<file path="src/rtl/control_multiciclo.sv">
// Multicycle main control FSM for the RISC-V core: sequences each instruction
// over 3-5 states, with memReady wait states, a memory timeout fault and an instret counter.
module control_multiciclo #(
    parameter int unsigned MEM_TIMEOUT = 16,
    parameter bit          IMM_EN      = 1'b1,
    parameter bit          JAL_EN      = 1'b1,
    parameter int unsigned CNT_W       = 32
) (
    input  logic             clk,
    input  logic             reset,
    input  logic [6:0]       instruc,
    input  logic             memReady,
    output logic             pcWrite,
    output logic             branch,
    output logic             irWrite,
    output logic             memRead,
    output logic             memWrite,
    output logic             iOrD,
    output logic             regWrite,
    output logic             aluSrcA,
    output logic [1:0]       aluSrcB,
    output logic [1:0]       aluOp,
    output logic [1:0]       regSrc,
    output logic             pcSource,
    output logic             illegal,
    output logic             fault,
    output logic [3:0]       state,
    output logic [CNT_W-1:0] instret
);

    localparam logic [6:0] OpLoad   = 7'b0000011;
    localparam logic [6:0] OpStore  = 7'b0100011;
    localparam logic [6:0] OpRType  = 7'b0110011;
    localparam logic [6:0] OpIType  = 7'b0010011;
    localparam logic [6:0] OpBranch = 7'b1100011;
    localparam logic [6:0] OpJal    = 7'b1101111;

    // Wide enough to hold MEM_TIMEOUT-1, the last count before faulting.
    localparam int unsigned WaitW = (MEM_TIMEOUT > 2) ? $clog2(MEM_TIMEOUT) : 1;

    typedef enum logic [3:0] {
        StFetch  = 4'd0,
        StDecode = 4'd1,
        StMemAdr = 4'd2,
        StMemRd  = 4'd3,
        StMemWb  = 4'd4,
        StMemWr  = 4'd5,
        StExec   = 4'd6,
        StAluWb  = 4'd7,
        StBranch = 4'd8,
        StJal    = 4'd9,
        StFault  = 4'd15
    } state_t;

    state_t           state_q, state_d;
    state_t           dec_next;
    logic             dec_legal;
    logic [WaitW-1:0] wait_q;
    logic [CNT_W-1:0] instret_q;
    logic             mem_wait, timeout, retire;

    assign mem_wait = (state_q == StFetch || state_q == StMemRd || state_q == StMemWr)
                      && !memReady;
    assign timeout  = (MEM_TIMEOUT != 0) && mem_wait
                      && (wait_q == WaitW'(MEM_TIMEOUT - 1));
    assign retire   = (state_q == StMemWb) || (state_q == StAluWb) || (state_q == StBranch)
                      || (state_q == StJal) || (state_q == StMemWr && memReady);

    always_ff @(posedge clk) begin
        if (reset) begin
            state_q   <= StFetch;
            wait_q    <= '0;
            instret_q <= '0;
        end else begin
            state_q <= state_d;
            if (state_d != state_q) begin
                wait_q <= '0;
            end else if (mem_wait) begin
                wait_q <= wait_q + WaitW'(1);
            end
            if (retire) begin
                instret_q <= instret_q + CNT_W'(1);
            end
        end
    end

    always_comb begin
        dec_legal = 1'b1;
        dec_next  = StFetch;
        case (instruc)
            OpLoad, OpStore: dec_next = StMemAdr;
            OpRType:         dec_next = StExec;
            OpIType: begin
                dec_next  = StExec;
                dec_legal = IMM_EN;
            end
            OpBranch:        dec_next = StBranch;
            OpJal: begin
                dec_next  = StJal;
                dec_legal = JAL_EN;
            end
            default:         dec_legal = 1'b0;
        endcase
    end

    always_comb begin
        state_d = state_q;
        case (state_q)
            StFetch: begin
                if (memReady)     state_d = StDecode;
                else if (timeout) state_d = StFault;
            end
            StDecode: state_d = dec_legal ? dec_next : StFetch;
            StMemAdr: state_d = (instruc == OpLoad) ? StMemRd : StMemWr;
            StMemRd: begin
                if (memReady)     state_d = StMemWb;
                else if (timeout) state_d = StFault;
            end
            StMemWb:  state_d = StFetch;
            StMemWr: begin
                if (memReady)     state_d = StFetch;
                else if (timeout) state_d = StFault;
            end
            StExec:   state_d = StAluWb;
            StAluWb:  state_d = StFetch;
            StBranch: state_d = StFetch;
            StJal:    state_d = StFetch;
            StFault:  state_d = StFault;
            default:  state_d = StFetch;
        endcase
    end

    always_comb begin
        pcWrite  = 1'b0;
        branch   = 1'b0;
        irWrite  = 1'b0;
        memRead  = 1'b0;
        memWrite = 1'b0;
        iOrD     = 1'b0;
        regWrite = 1'b0;
        aluSrcA  = 1'b0;
        aluSrcB  = 2'b00;
        aluOp    = 2'b00;
        regSrc   = 2'b00;
        pcSource = 1'b0;
        illegal  = 1'b0;
        if (!reset) begin
            case (state_q)
                StFetch: begin
                    memRead = 1'b1;
                    aluSrcB = 2'b01;
                    irWrite = memReady;
                    pcWrite = memReady;
                end
                StDecode: begin
                    aluSrcB = 2'b10;
                    illegal = !dec_legal;
                end
                StMemAdr: begin
                    aluSrcA = 1'b1;
                    aluSrcB = 2'b10;
                end
                StMemRd: begin
                    memRead = 1'b1;
                    iOrD    = 1'b1;
                end
                StMemWb: begin
                    regWrite = 1'b1;
                    regSrc   = 2'b01;
                end
                StMemWr: begin
                    memWrite = 1'b1;
                    iOrD     = 1'b1;
                end
                StExec: begin
                    aluSrcA = 1'b1;
                    if (instruc == OpRType) begin
                        aluSrcB = 2'b00;
                        aluOp   = 2'b10;
                    end else begin
                        aluSrcB = 2'b10;
                        aluOp   = 2'b11;
                    end
                end
                StAluWb:  regWrite = 1'b1;
                StBranch: begin
                    aluSrcA  = 1'b1;
                    aluOp    = 2'b01;
                    branch   = 1'b1;
                    pcSource = 1'b1;
                end
                StJal: begin
                    pcWrite  = 1'b1;
                    pcSource = 1'b1;
                    regWrite = 1'b1;
                    regSrc   = 2'b10;
                end
                default: ;
            endcase
        end
    end

    assign fault   = (state_q == StFault);
    assign state   = state_q;
    assign instret = instret_q;

endmodule

</file>
<file path="config.mk">
export PLATFORM = ihp-sg13g2
export DESIGN_NAME = control_multiciclo
export DESIGN_NICKNAME = d
export VERILOG_FILES = /design/src/rtl/control_multiciclo.sv
export SDC_FILE = /design/constraint.sdc
export NUM_CORES = 1
export LEC_CHECK = 0
export ABC_AREA = 1
export BUFFER_PORTS_ARGS = -buffer_cell sg13g2_buf_2
export CAP_MARGIN = 5
export CORE_AREA = 18 18 111 114
export CTS_CLUSTER_DIAMETER = 120
export DETAILED_ROUTE_END_ITERATION = 10
export DIE_AREA = 0 0 129 132
export PLACE_DENSITY = 0.77
export SLEW_MARGIN = 20
export SYNTH_ARGS = -nofsm -noshare
export SYNTH_HDL_FRONTEND = slang
export SYNTH_SLANG_ARGS = --single-unit
</file>
<file path="constraint.sdc">
create_clock -name clk -period 1.8 [get_ports clk]
set_clock_uncertainty 0.1 [all_clocks]
set_input_delay 0.36 -clock clk [delete_from_list [all_inputs] [get_ports clk]]
set_output_delay 0.36 -clock clk [all_outputs]
set_load 0.1 [all_outputs]
</file>
=== Yosys cells after proc, flatten, opt, wreduce, memory -nomap -nowiden ===
Cells that the tools add are included.
Widths: inputs -> output; s select.

* Bits in registers: 40
* Output and inout bits: 53
* Bits of input ports: 10

* Reduce and logical (&&, ||, !) cells: 22
* Mux-type cells: 37
* Add/subtract/negate cells: 2
* Equal/unequal tests: 18

{| class="wikitable"
|+ Operators with widths
! kind !! number
|-
| $add 32x1->32 const B || 1
|-
| $pmux 4 s7 || 1
|-
| $mux 1 || 21
|-
| $mux 4 || 5
|-
| $eq 4x3->1 const B || 4
|-
| $eq 4x4->1 const B || 4
|-
| $pmux 4 s4 || 1
|-
| $eq 7x6->1 const B || 2
|-
| $eq 7x7->1 const B || 2
|-
| $reduce_or 2->1 || 7
|-
| $eq 4x2->1 const B || 2
|-
| $mux 2 || 4
|-
| $pmux 2 s2 || 2
|-
| $eq 7x2->1 const B || 1
|-
| $eq 7x5->1 const B || 1
|-
| $logic_or 1x1->1 || 6
|-
| $pmux 2 s3 || 1
|-
| $reduce_or 3->1 || 2
|-
| $reduce_or 6->1 || 1
|-
| $add 4x1->4 const B || 1
|-
| $eq 4x1->1 const B || 1
|-
| $logic_not 4->1 || 1
|-
| $ne 4x4->1 || 1
|-
| $logic_and 1x1->1 || 3
|-
| other kinds (3) || 4
|}

=== Depth between registers and ports, before layout ===
Gate-level depths: netlist (run 1).

* Word-level depth: 10
* Gate-level depth with buffers: 18
* Gate-level depth less buffers: 17

=== Worst setup path after synthesis (run 1) ===
Ideal clock, no wire load.

* Path type: reg-to-output
* Start: reg state_q[1] (netlist: state[1])
* End: out aluSrcB[1]
* Buffers on the path: 0
* Cell stages (with the launch flop): 7
* Data required time: 1.340 ns
* Arrival: 2.534 ns
* Path slack: -1.194 ns
* Path through: dfrbpq_1 > inv_1 > nor3_1 > inv_1 > nor3_1 > o21ai_1 > o21ai_1

* Word-level cells in the longest chain between the ends: 4
* Elaborated cells between the ends (all ways): 7
* Classes of those cells: eq/ne (3); mux (2); reduce/logical (2)

{| class="wikitable"
|+ Ends and longest elaborated chain
! what !! RTL line !! RTL
|-
| from (decl) || 55 || <nowiki>state_t state_q, state_d;</nowiki>
|-
| from (signal assigned) || 71 || <nowiki>state_q <= StFetch;</nowiki>
|-
| from (signal assigned) || 75 || <nowiki>state_q <= state_d;</nowiki>
|-
| $eq 4x1->1 / $eq 4x2->1 (equally long branches) || 148 || <nowiki>case (state_q)</nowiki>
|-
| $reduce_or 2->1 (no line) || - ||
|-
| $pmux 2 s3 * || 148 ||
|-
| $mux 2 * || 147 || <nowiki>if (!reset) begin</nowiki>
|-
| to (decl) || 21 || <nowiki>output logic [1:0] aluSrcB,</nowiki>
|}

Mark *: on every way between the ends. The rest lies on a longest branch, timed or not.

=== Worst setup path in the final report (run 1) ===
* Start: reg state_q[0] (netlist: state[0])
* End: reg wait_q[0]

* Word-level cells in the longest chain between the ends: 10
* Elaborated cells between the ends (all ways): 18
* Classes of those cells: eq/ne (7); mux (5); reduce/logical (6)

{| class="wikitable"
|+ Ends and longest elaborated chain
! what !! RTL line !! RTL
|-
| $eq 4x2->1 / $logic_not 4->1 (equally long branches) || 62, 108 ||
|-
| $logic_or 1x1->1 (2 in series) || 62 || <nowiki>assign mem_wait = (state_q == StFetch || state_q == StMemRd || state_q == StMemWr)</nowiki>
|-
| $logic_and 1x1->1 || 63 || <nowiki>&& !memReady;</nowiki>
|-
| $logic_and 1x1->1 || 65 || <nowiki>&& (wait_q == WaitW'(MEM_TIMEOUT - 1));</nowiki>
|-
| $mux 4 || 111, 117, 122 ||
|-
| $mux 4, on equally long branches || 121, 110, 116 ||
|-
| $pmux 4 s7 || 108 || <nowiki>case (state_q)</nowiki>
|-
| $ne 4x4->1 || 76 || <nowiki>if (state_d != state_q) begin</nowiki>
|-
| $reduce_or 2->1 (no line) || - ||
|-
| to (signal assigned) || 79 || <nowiki>wait_q <= wait_q + WaitW'(1);</nowiki>
|-
| to (decl) || 58 || <nowiki>logic [WaitW-1:0] wait_q;</nowiki>
|}

Parallel ways exist; a longest one is shown, timed or not.
A chain may end at the register's enable or synchronous reset.

==> results of run 1 <==
[stage by stage]
| step | worst slack [ps] | cells | TNS [ps] | hold WS (ps) | total power, mW |
|---|---|---|---|---|---|
| global placement | -16.28 | 432 | -27.94 | 191.3 | 1.394 |
| finish | -131.5 | 478 | -748.4 | 203.1 | 1.845 |
| CTS | 1.454 | 454 | 0 | 203.3 | 1.827 |
| floorplan | -415.2 | 340 | -3026 | 210.3 | 1.327 |
| global route | -264.7 | 478 | -2882 | 220.3 | 1.912 |
| detailed placement | -86.55 | 432 | -437.1 | 190.9 | 1.396 |
[kinds of logic (layout without fill, tap and decap cells)]
family          Yosys count  after routing  share of synthesized area [%]
compound gates           24             24                          5.325
xor+xnor                  6              6                          2.113
buf+inv                  52            190                          7.570
flops                    40             40                          47.54
other cells               1             40                         0.1761
simple gates            178            178                          37.28
[sequential cells by signal, summed over array words and instances, names as in the netlist]
register and cells:
instret 32, state 4, wait_q 4
[what timing repair did]
item / in CTS / in global routing
endpoints found under the setup margin: 10 / 19
hold endpoints to repair: 0 / 0
setup buffers: 6 / 25
pin swaps: 2 / 16
resized for setup: 3 / 27
[worst reg2reg max path, stage by stage (launching register included)]
cell      delay (ps)
dfrbpq_2         230
buf_8            100
buf_16            70
nand2_2           50
nor2_2            80
nor2_2            40
nand2b_1          40
nand2b_1          90
nor2_2           100
nand2_2           70
nor2b_2           70
nand2_2           80
buf_1             80
o21ai_1           70
a22oi_1          120
nand2_1           70
xnor2_1          100
nand2b_2         110
nor3_1           120
[layer usage]
layer   up-vias  GRT usage (%)  part of all wire [%]
Metal5        -              0                     0
Metal4        0              0                   4.1
Metal3       78          11.47                    40
Metal2     1081          18.57                    56
Metal1     1309              -                     -
[layout make-up]
class	instances	area (sq um)	share of cell area (%)
multi-input cells	208	2016	31.59
flip-flops and latches	40	1967	30.82
repair buffers	128	1653	25.90
tie cells	40	290.3	4.549
inverters	46	274.0	4.293
clock buffers	16	181.4	2.843
[worst min path at each step]
stage	start	to	slack (ps)	depth (start not counted)
final	instret[17]	instret[17]	200	2
after global routing	instret[19]	instret[19]	220	2
after CTS	instret[17]	instret[17]	200	2
after detailed placement	instret[17]	instret[17]	190	2
after global placement	instret[17]	instret[17]	190	2
after floorplan	wait_q[1]	wait_q[1]	210	2
[report_power, final]
group | total, mW | internal [mW] | switching (mW)
logic | 0.205 | 0.0875 | 0.118
clock network | 0.430 | 0.227 | 0.203
registers | 1.21 | 1.21 | 0.00360
total | 1.85 | 1.52 | 0.324
[layout by cell type, fill, tap and decap left out, types with 2 or more instances in the layout]
cell type,n
nand2_2,12
inv_2,4
nor4_2,2
dfrbpq_1,36
nor2_1,32
nor3_2,13
nand2b_1,4
buf_1,64
tiehi,40
o21ai_1,11
xnor2_1,5
and2_1,4
a21oi_1,11
inv_4,3
nor2_2,15
buf_16,16
buf_2,54
nand3_1,13
nand4_1,7
nand3b_1,2
nand2_1,31
nor2b_1,12
dfrbpq_2,4
inv_1,39
buf_4,9
nor3_1,27
==> out/metrics.csv, run 1 <==
stage,metric,value,unit
synth,post-synthesis cell type count,25,
clock_tree,hold_buf cts,0,
floorplan,# rows,25,
global_route,first-pass GRT wire length,14180,um
routing,Vias,2468,
setup_path,CP Max Fanout,4,
routing,WL Metal2,5417,um
pwr,peak supply drop,6326,uV
synth,Yosys reg bits,40,
routing,Metal4 wire length,394,um
setup_path,worst r2r src,state[0],
global_route,number of global-route vias before repair,2358,
setup_path,Setup crit end,wait_q[0],
synth,ys flop type,dfrbpq_1,
floorplan,Die Width,129,um
timing,minimum clock period,1932,ps
placed_design,number of I/O port buffers,62,
setup_path,cell depth of the worst setup path,18,
timing,max_slew headroom,89.48,%
floorplan,Well Taps,0,
placed_design,placed cell areas,0.005779,sq mm
timing,Final Hold Fails,0,
timing,period utilization,107.3,%
routing,routed length per instance,20.21,um
final_layout,Final #Nets,483,
clock_tree,CTS Buffer Depth,2,
clock_tree,worst skew pair latency,220,ps
synth,synthesized area per cell,13.70,sq um
flow_run,Max Cap Violations,0,
setup_path,reg2reg setup slack,-130,ps
clock_tree,Max H-tree Level,3,
setup_path,worst path arrival time,1910,ps
routing,DR DRC count,0,
routing,Pre-antenna DRT Iters,4,
floorplan,Core Region,0.008754,sq mm
final_layout,"Design Area, Final",0.006381,sq mm
final_layout,antenna cell count,0,
floorplan,Die Footprint,0.01703,sq mm
clock_tree,Root Driver,buf_4,
global_route,Overall Global Routing Usage,7.339,%
synth,Post-Syn Instances,301,
setup_path,number of buffers and inverters on the critical path,3,
final_layout,Layout area overhead,54.80,%
synth,largest cells by area after synthesis,"dfrbpq_1, nor3_1, nor2_1",
global_route,initial antenna violation count,0,
clock_tree,TritonCTS clock tree,built,
synth,top post-synthesis cells by count,"inv_1, nor2_1, nand2_1",
pwr,Leakage,200.0,nW
setup_path,CP endpoint kind,flop,
status,failing checks,negative setup slack,
pwr,PD cells,289.2,mW/mm^2
final_layout,fill count,407,
final_layout,fraction of layout cells with a size suffix above 1,28.66,%
setup_path,"Slowest-stage cell, CP",dfrbpq_2,
routing,Post-DRT Antenna Nets,0,
setup_path,CP required,1780,ps
routing,drt first-iter violations,139,
timing,RSZ-0062 raised after global routing,yes,
status,status,"complete, but fails checks",
global_route,largest net degree at the start of global routing,9,
setup_path,Register-to-Register Path Depth,18,
synth,Yosys top cell by area,dfrbpq_1,
setup_path,RR Endpoint,wait_q[0],
setup_path,CP startpoint,state[0],
synth,Synth top area share,47.54,%
synth,post-synthesis sequential area ratio,47.54,%
setup_path,crit path kind,reg -> reg,
setup_path,crit-path cells,"buf_8, buf_16, nand2_2, nor2_2, nor2_2, nand2b_1, nand2b_1, nor2_2, nand2_2, nor2b_2, nand2_2, buf_1, o21ai_1, a22oi_1, nand2_1, xnor2_1, nand2b_2, nor3_1",
clock_tree,TritonCTS Buffers,9,
placed_design,DP HPWL,7219,um
timing,setup ws final,-131.5,ps
hold_path,Worst Hold Class,reg -> reg,
floorplan,Top-Level Pins,63,
timing,max-fanout violation count,0,
synth,YS warnings,1,
global_route,grt total ovfl,0,
setup_path,Crit path largest cell delay,230,ps
timing,fmax,0.5177,GHz
timing,Worst Max-Slew Pin Slew,263.9,ps
setup_path,crit start category,flop,
clock_tree,Worst-path clk slew,50,ps
final_layout,fin util,72.89,%
setup_path,cell family with most CP delay,simple AND/OR/NAND/NOR gates,
routing,WL Metal3,3850,um
timing,count of pins over their slew limit,0,
synth,synthesized area,0.004122,sq mm
floorplan,Initial Utilization,47.09,%
timing,final setup vio count,11,
placed_design,Placer Congestion,0.5140,
clock_tree,CTS sink count,40,
routing,vias per cell,5.163,
synth,most numerous cell in the Yosys netlist,inv_1,
floorplan,Die Ht,132,um
routing,final wirelength,9661,um
No activity file was read; power rests on OpenSTA's default activity.
==> inputs of run 2 (changes only) <==
CORE_AREA = 18 18 121 124   (was 18 18 111 114)
DIE_AREA = 0 0 139 142   (was 0 0 129 132)
PLACE_DENSITY = not set   (was 0.77)
==> out/metrics.csv, run 2 (synthesis gave the netlist of run 1 again) <==
stage,metric,value,unit,change
floorplan,# rows,27,,was 25
timing,count of pins over their slew limit,0,,unchanged
clock_tree,Worst-path clk slew,40,ps,was 50 ps
timing,minimum clock period,1821,ps,was 1932 ps
routing,Vias,2336,,was 2468
pwr,peak supply drop,3761,uV,was 6326 uV
setup_path,reg2reg setup slack,-20,ps,was -130 ps
clock_tree,TritonCTS clock tree,built,,unchanged
timing,Sum Neg Setup Slack,-39.55,ps,was -748.4 ps
pwr,Comb power frac,10.3,%,was 11.1%
floorplan,Die Ht,142,um,was 132 um
final_layout,Layout area overhead,44.76,%,was 54.80%
placed_design,Placer Congestion,0.5213,,was 0.5140
setup_path,CP required,1800,ps,was 1780 ps
flow_run,Max Cap Violations,0,,unchanged
floorplan,Well Taps,0,,unchanged
global_route,grt total ovfl,0,,unchanged
timing,Final Hold Fails,0,,unchanged
routing,Pre-antenna DRT Iters,4,,unchanged
setup_path,crit-path cells,"inv_4, nor2_2, and2_2, nor2_2, nand2b_1, nand2b_1, nor2_2, nand2_2, nor2b_2, nand2_2, o21ai_1, and2_2, nor2_2, nand2_2, xnor2_1, nand2b_1, buf_8, nor3_2",,"was buf_8, buf_16, nand2_2, nor2_2, nor2_2, nand2b_1, nand2b_1, nor2_2, nand2_2, nor2b_2, nand2_2, buf_1, o21ai_1, a22oi_1, nand2_1, xnor2_1, nand2b_2, nor3_1"
global_route,largest net degree at the start of global routing,9,,unchanged
setup_path,crit path kind,reg -> reg,,unchanged
hold_path,Worst Hold Launch,reset,,was instret[17]
global_route,initial antenna violation count,0,,unchanged
routing,Top Layer Used,Metal4,,unchanged
pwr,P_sw,0.3253,mW,was 0.3240 mW
clock_tree,hold_buf cts,0,,unchanged
placed_design,number of I/O port buffers,62,,unchanged
placed_design,Inst Count DP,439,,was 432
timing,max_slew headroom,91.05,%,was 89.48%
clock_tree,worst skew pair latency,230,ps,was 220 ps
hold_path,Worst Hold Class,in -> reg,,was reg -> reg
hold_path,Hold Path Stages,2,,unchanged
final_layout,"commonest non-fill, non-tap cell in the layout",buf_1,,unchanged
clock_tree,CTS Buffer Depth,2,,unchanged
clock_tree,Max H-tree Level,3,,unchanged
setup_path,crit start category,flop,,unchanged
pwr,Total Power,1.836,mW,was 1.845 mW
pwr,Pint,1.510,mW,was 1.521 mW
final_layout,max FFs per register,32,,unchanged
timing,period utilization,101.2,%,was 107.3%
timing,Worst Max-Slew Pin Slew,224.5,ps,was 263.9 ps
routing,DR DRC count,0,,unchanged
final_layout,antenna cell count,0,,unchanged
routing,Metal4 wire length,138,um,was 394 um
status,failing checks,negative setup slack,,unchanged
pwr,PD cells,307.6,mW/mm^2,was 289.2 mW/mm^2
floorplan,Initial Utilization,39.32,%,was 47.09%
timing,max-fanout violation count,0,,unchanged
clock_tree,CTS sink count,40,,unchanged
clock_tree,TritonCTS Buffers,9,,unchanged
routing,routed length per instance,18.91,um,was 20.21 um
clock_tree,Root Driver,buf_4,,unchanged
timing,final setup vio count,3,,was 11
pwr,Leakage,308.6,nW,was 200.0 nW
routing,WL Metal2,4808,um,was 5417 um
timing,setup ws final,-21.23,ps,was -131.5 ps
final_layout,Final #Nets,476,,was 483
floorplan,Core Region,0.01048,sq mm,was 0.008754 sq mm
setup_path,worst path arrival time,1820,ps,was 1910 ps
setup_path,worst r2r src,state[0],,unchanged
hold_path,hold path endpoint,state[0],,was instret[17]
global_route,first-pass GRT wire length,14200,um,was 14180 um
setup_path,"Slowest-stage cell, CP",dfrbpq_2,,unchanged
pwr,Sw Ratio,17.72,%,was 17.56%
routing,vias per cell,4.960,,was 5.163
routing,final wirelength,8905,um,was 9661 um
final_layout,fraction of layout cells with a size suffix above 1,27.39,%,was 28.66%
placed_design,DP HPWL,7189,um,was 7219 um
timing,RSZ-0062 raised after global routing,yes,,unchanged
timing,worst hold slack,194.6,ps,was 203.1 ps
routing,drt first-iter violations,113,,was 139
setup_path,Register-to-Register Path Depth,18,,unchanged
setup_path,CP Max Fanout,7,,was 4
setup_path,CP endpoint kind,flop,,unchanged
pwr,register share of total power,66.0,%,was 65.6%
routing,WL Metal3,3959,um,was 3850 um
floorplan,Top-Level Pins,63,,unchanged
final_layout,final non-filler cell total,471,,was 478
status,status,"complete, but fails checks",,unchanged
setup_path,Crit path largest cell delay,250,ps,was 230 ps
floorplan,Die Footprint,0.01974,sq mm,was 0.01703 sq mm
setup_path,"Top cell by count, worst path",nor2_2,,
pwr,Clock Power Share,23.7,%,was 23.3%
setup_path,RR Endpoint,wait_q[1],,was wait_q[0]
global_route,number of global-route vias before repair,2337,,was 2358
routing,Post-DRT Antenna Nets,0,,unchanged
floorplan,Die Width,139,um,was 129 um
timing,fmax,0.5491,GHz,was 0.5177 GHz
global_route,Overall Global Routing Usage,6.394,%,was 7.339%
final_layout,most frequent cells in the layout,"buf_1, buf_2, tiehi, inv_1",,"was buf_1, buf_2, tiehi, inv_1, dfrbpq_1"
-- run 2: changes by cell type in the layout (fill, tap and decap cells not counted), moves of 2 or more --
| cell | change |
|---|---|
| buf_2 | +2 |
| nor2_2 | -4 |
| buf_16 | -10 |
| nor2_1 | +4 |
| buf_1 | -2 |
| buf_4 | +2 |
-- run 2: power by group through the flow --
stage | Combinational [mW] | Sequential, mW | Clock (mW)
after global placement | 0.165 | 1.23 | 0
after global routing | 0.204 | 1.21 | 0.490
after floorplan | 0.0947 | 1.23 | 0
final | 0.190 | 1.21 | 0.435
after detailed placement | 0.167 | 1.23 | 0
after CTS | 0.176 | 1.21 | 0.451
-- run 2: repair_timing --
item | 4_1_cts | 5_1_grt
resized for setup | 5 | 11
endpoints found under the setup margin | 3 | 17
pin swaps | 3 | 12
setup buffers | 2 | 15
cloned | 0 | 0
-- run 2: worst max path at each step --
| stage | from | to | slack (ps) | cells past startpoint |
|---|---|---|---|---|
| global placement | state[2] | wait_q[1] | 20 | 17 |
| detailed placement | state[2] | wait_q[3] | -30 | 17 |
| global route | state[0] | wait_q[1] | -180 | 18 |
| finish | state[0] | wait_q[1] | -20 | 18 |
| floorplan | state[1] | aluSrcB[1] | -420 | 6 |
| CTS | state[0] | wait_q[1] | 4 | 18 |
-- run 2: layout make-up --
cell class                 count  area (sq um)
tie                           40         290.3
sequential                    40          1967
inverter                      46         274.0
timing repair buffer         121          1256
multi-input combinational    208          1999
clock buffer                  16         181.4
fill                         615          4516
-- run 2: per-stage QoR --
stage	instance area, sq um	setup slack (ps)	utilization [%]
after floorplan	4529	-415.2	-
after global placement	5577	24.32	53.20
after detailed placement	5577	-28.08	53.20
after CTS	5817	3.964	55.49
after global routing	5968	-176.5	56.92
final	5968	-21.23	56.92
-- run 2: metal layers --
layer   vias to the layer above  GRT usage [%]
Metal1                     1296              -
Metal2                     1005          16.59
Metal3                       35          9.908
Metal4                        0              0
Metal5                        -              0
-- run 2: worst max-delay path, delay by kind of cell (launching register included) --
family	cells	cell delay [ps]
AO/OA/AOI/OAI	1	70
XOR/XNOR	1	100
buffers and inverters	2	140
flip-flops	1	250
AND/OR/NAND/NOR	14	1020
==> inputs of run 3 (changes only) <==
BUFFER_PORTS_ARGS = not set   (was -buffer_cell sg13g2_buf_2)
DONT_BUFFER_PORTS = 1   (was not set)
GPL_ROUTABILITY_DRIVEN = 1   (was not set)
==> out/metrics.csv, run 3 (synthesis gave the netlist of run 1 again) <==
stage,metric,value,unit,change
clock_tree,TritonCTS Buffers,9,,unchanged
placed_design,Inst Count DP,427,,was 439
hold_path,Worst Hold Class,in -> reg,,unchanged
floorplan,# rows,27,,unchanged
routing,WL Metal3,4089,um,was 3959 um
final_layout,"Design Area, Final",0.006027,sq mm,was 0.005968 sq mm
setup_path,CP Max Fanout,4,,was 7
final_layout,final non-filler cell total,481,,was 471
setup_path,CP endpoint kind,flop,,unchanged
timing,setup ws final,-96.92,ps,was -21.23 ps
final_layout,multi-input logic area,0.002045,sq mm,was 0.001999 sq mm
setup_path,crit start category,flop,,unchanged
final_layout,FF/Latch Area,0.001967,sq mm,unchanged
global_route,number of global-route vias before repair,2372,,was 2337
placed_design,Placer Congestion,0.5427,,was 0.5213
timing,fmax,0.5272,GHz,was 0.5491 GHz
placed_design,DP HPWL,7402,um,was 7189 um
timing,count of pins over their slew limit,0,,unchanged
final_layout,most frequent cells in the layout,"buf_1, tiehi, inv_1, dfrbpq_1, nor2_1",,"was buf_1, buf_2, tiehi, inv_1"
routing,DR DRC count,0,,unchanged
global_route,GR Util Metal2,18.43,%,was 16.59%
clock_tree,Root Driver,buf_4,,unchanged
setup_path,worst path arrival time,1900,ps,was 1820 ps
flow_run,Max Cap Violations,0,,unchanged
routing,Metal4 wire length,177,um,was 138 um
floorplan,Die Footprint,0.01974,sq mm,unchanged
routing,Pre-antenna DRT Iters,4,,unchanged
floorplan,Die Ht,142,um,unchanged
floorplan,Well Taps,0,,unchanged
clock_tree,Max H-tree Level,3,,unchanged
clock_tree,CTS Buffer Depth,2,,unchanged
timing,period utilization,105.4,%,was 101.2%
global_route,Top Usage Layer GRT,Metal2,,unchanged
status,failing checks,negative setup slack,,unchanged
final_layout,fill count,601,,was 615
clock_tree,worst skew pair latency,230,ps,about the same
floorplan,Core Region,0.01048,sq mm,unchanged
pwr,Leakage,308.6,nW,about the same
final_layout,antenna cell count,0,,unchanged
setup_path,CP required,1800,ps,about the same
hold_path,Hold Path Stages,1,,was 2
pwr,peak supply drop,3145,uV,was 3761 uV
placed_design,placed cell areas,0.005380,sq mm,was 0.005577 sq mm
routing,vias per cell,5.060,,was 4.960
global_route,largest net degree at the start of global routing,37,,was 9
floorplan,Top-Level Pins,63,,unchanged
clock_tree,Worst-path clk slew,50,ps,was 40 ps
final_layout,fraction of layout cells with a size suffix above 1,21.41,%,was 27.39%
final_layout,fin util,57.49,%,was 56.92%
clock_tree,CTS sink count,40,,unchanged
timing,minimum clock period,1897,ps,was 1821 ps
global_route,Metal3 usage,10.19,%,was 9.908%
routing,drt first-iter violations,185,,was 113
clock_tree,hold_buf cts,0,,unchanged
floorplan,Die Width,139,um,unchanged
routing,Post-DRT Antenna Nets,0,,unchanged
final_layout,max FFs per register,32,,unchanged
status,status,"complete, but fails checks",,unchanged
global_route,initial antenna violation count,0,,unchanged
pwr,PD cells,301.0,mW/mm^2,was 307.6 mW/mm^2
global_route,Metal4 Track Usage GR,0,%,unchanged
final_layout,"commonest non-fill, non-tap cell in the layout",buf_1,,unchanged
timing,max-fanout violation count,0,,unchanged
timing,final setup vio count,7,,was 3
pwr,Total Power,1.814,mW,was 1.836 mW
timing,Worst Max-Slew Pin Slew,480.1,ps,was 224.5 ps
final_layout,Final #Nets,486,,was 476
setup_path,Register-to-Register Path Depth,19,,was 18
final_layout,Layout area overhead,46.21,%,was 44.76%
routing,final wirelength,9944,um,was 8905 um
timing,max_slew headroom,80.85,%,was 91.05%
setup_path,crit path kind,reg -> reg,,unchanged
routing,WL Metal2,5665,um,was 4808 um
routing,routed length per instance,20.67,um,was 18.91 um
clock_tree,TritonCTS clock tree,built,,unchanged
routing,Vias,2434,,was 2336
global_route,Overall Global Routing Usage,6.869,%,was 6.394%
placed_design,number of I/O port buffers,0,,was 62
global_route,grt total ovfl,0,,unchanged
timing,RSZ-0062 raised after global routing,yes,,unchanged
floorplan,Initial Utilization,39.32,%,unchanged
global_route,first-pass GRT wire length,15030,um,was 14200 um
timing,Final Hold Fails,0,,unchanged
-- run 3: cell type report --
type / instances / area share, %
multi-input cells: 208 / 33.93
flip-flops and latches: 40 / 32.63
inverters: 46 / 4.606
tie cells: 40 / 4.816
clock buffers: 16 / 3.010
repair buffers: 131 / 21.01
-- run 3: path summary, 6_finish.rpt --
| check | to | start | slack [ps] |
|---|---|---|---|
| setup / recovery | wait_q[0] | state[0] | -100 |
| hold / removal | state[0] | reset | 80 |
| setup reg to reg | wait_q[0] | state[0] | -100 |
| hold reg to reg | instret[20] | instret[20] | 240 |
-- run 3: critical path, stage by stage, from the launching register on --
cell      delay (ps)
dfrbpq_2         230
inv_4             40
nor2_2            60
buf_2             90
and2_2           110
nor2_2            40
nand2b_1          40
nand2b_1          90
nor2_2            90
nand2_2           70
nor2b_2           70
nand2_2           70
o21ai_1           80
and2_1           130
buf_1             80
nor2_2            40
nand2_2           30
xnor2_1           90
nand2b_2         120
nor3_2           110
-- run 3: metrics by stage --
stage          setup TNS [ps]  hold slack (ps)  setup slack [ps]
2_1_floorplan           -3026            210.3            -415.2
3_3_place_gp           -200.3            222.3            -64.02
3_5_place_dp           -330.9            230.6            -87.58
4_1_cts                -81.32            91.28            -21.03
5_1_grt                 -1995            70.23            -233.2
6_report               -401.8            83.63            -96.92
-- run 3: routing by layer --
metal   part of all wire [%]  up-vias
Metal1                     -     1315
Metal2                    57     1064
Metal3                    41       51
Metal4                   1.8        4
Metal5                  0.12        -
-- run 3: repair_timing --
action	4_1_cts	5_1_grt
pin swaps	14	18
resized for setup	13	24
setup endpoints to repair	8	24
endpoints found under the hold margin	0	0
setup buffers	16	25
-- run 3: power by group --
part	switching, mW	internal [mW]
logic	0.104	0.0561
clock network	0.218	0.227
registers	0.00320	1.21
total	0.325	1.49
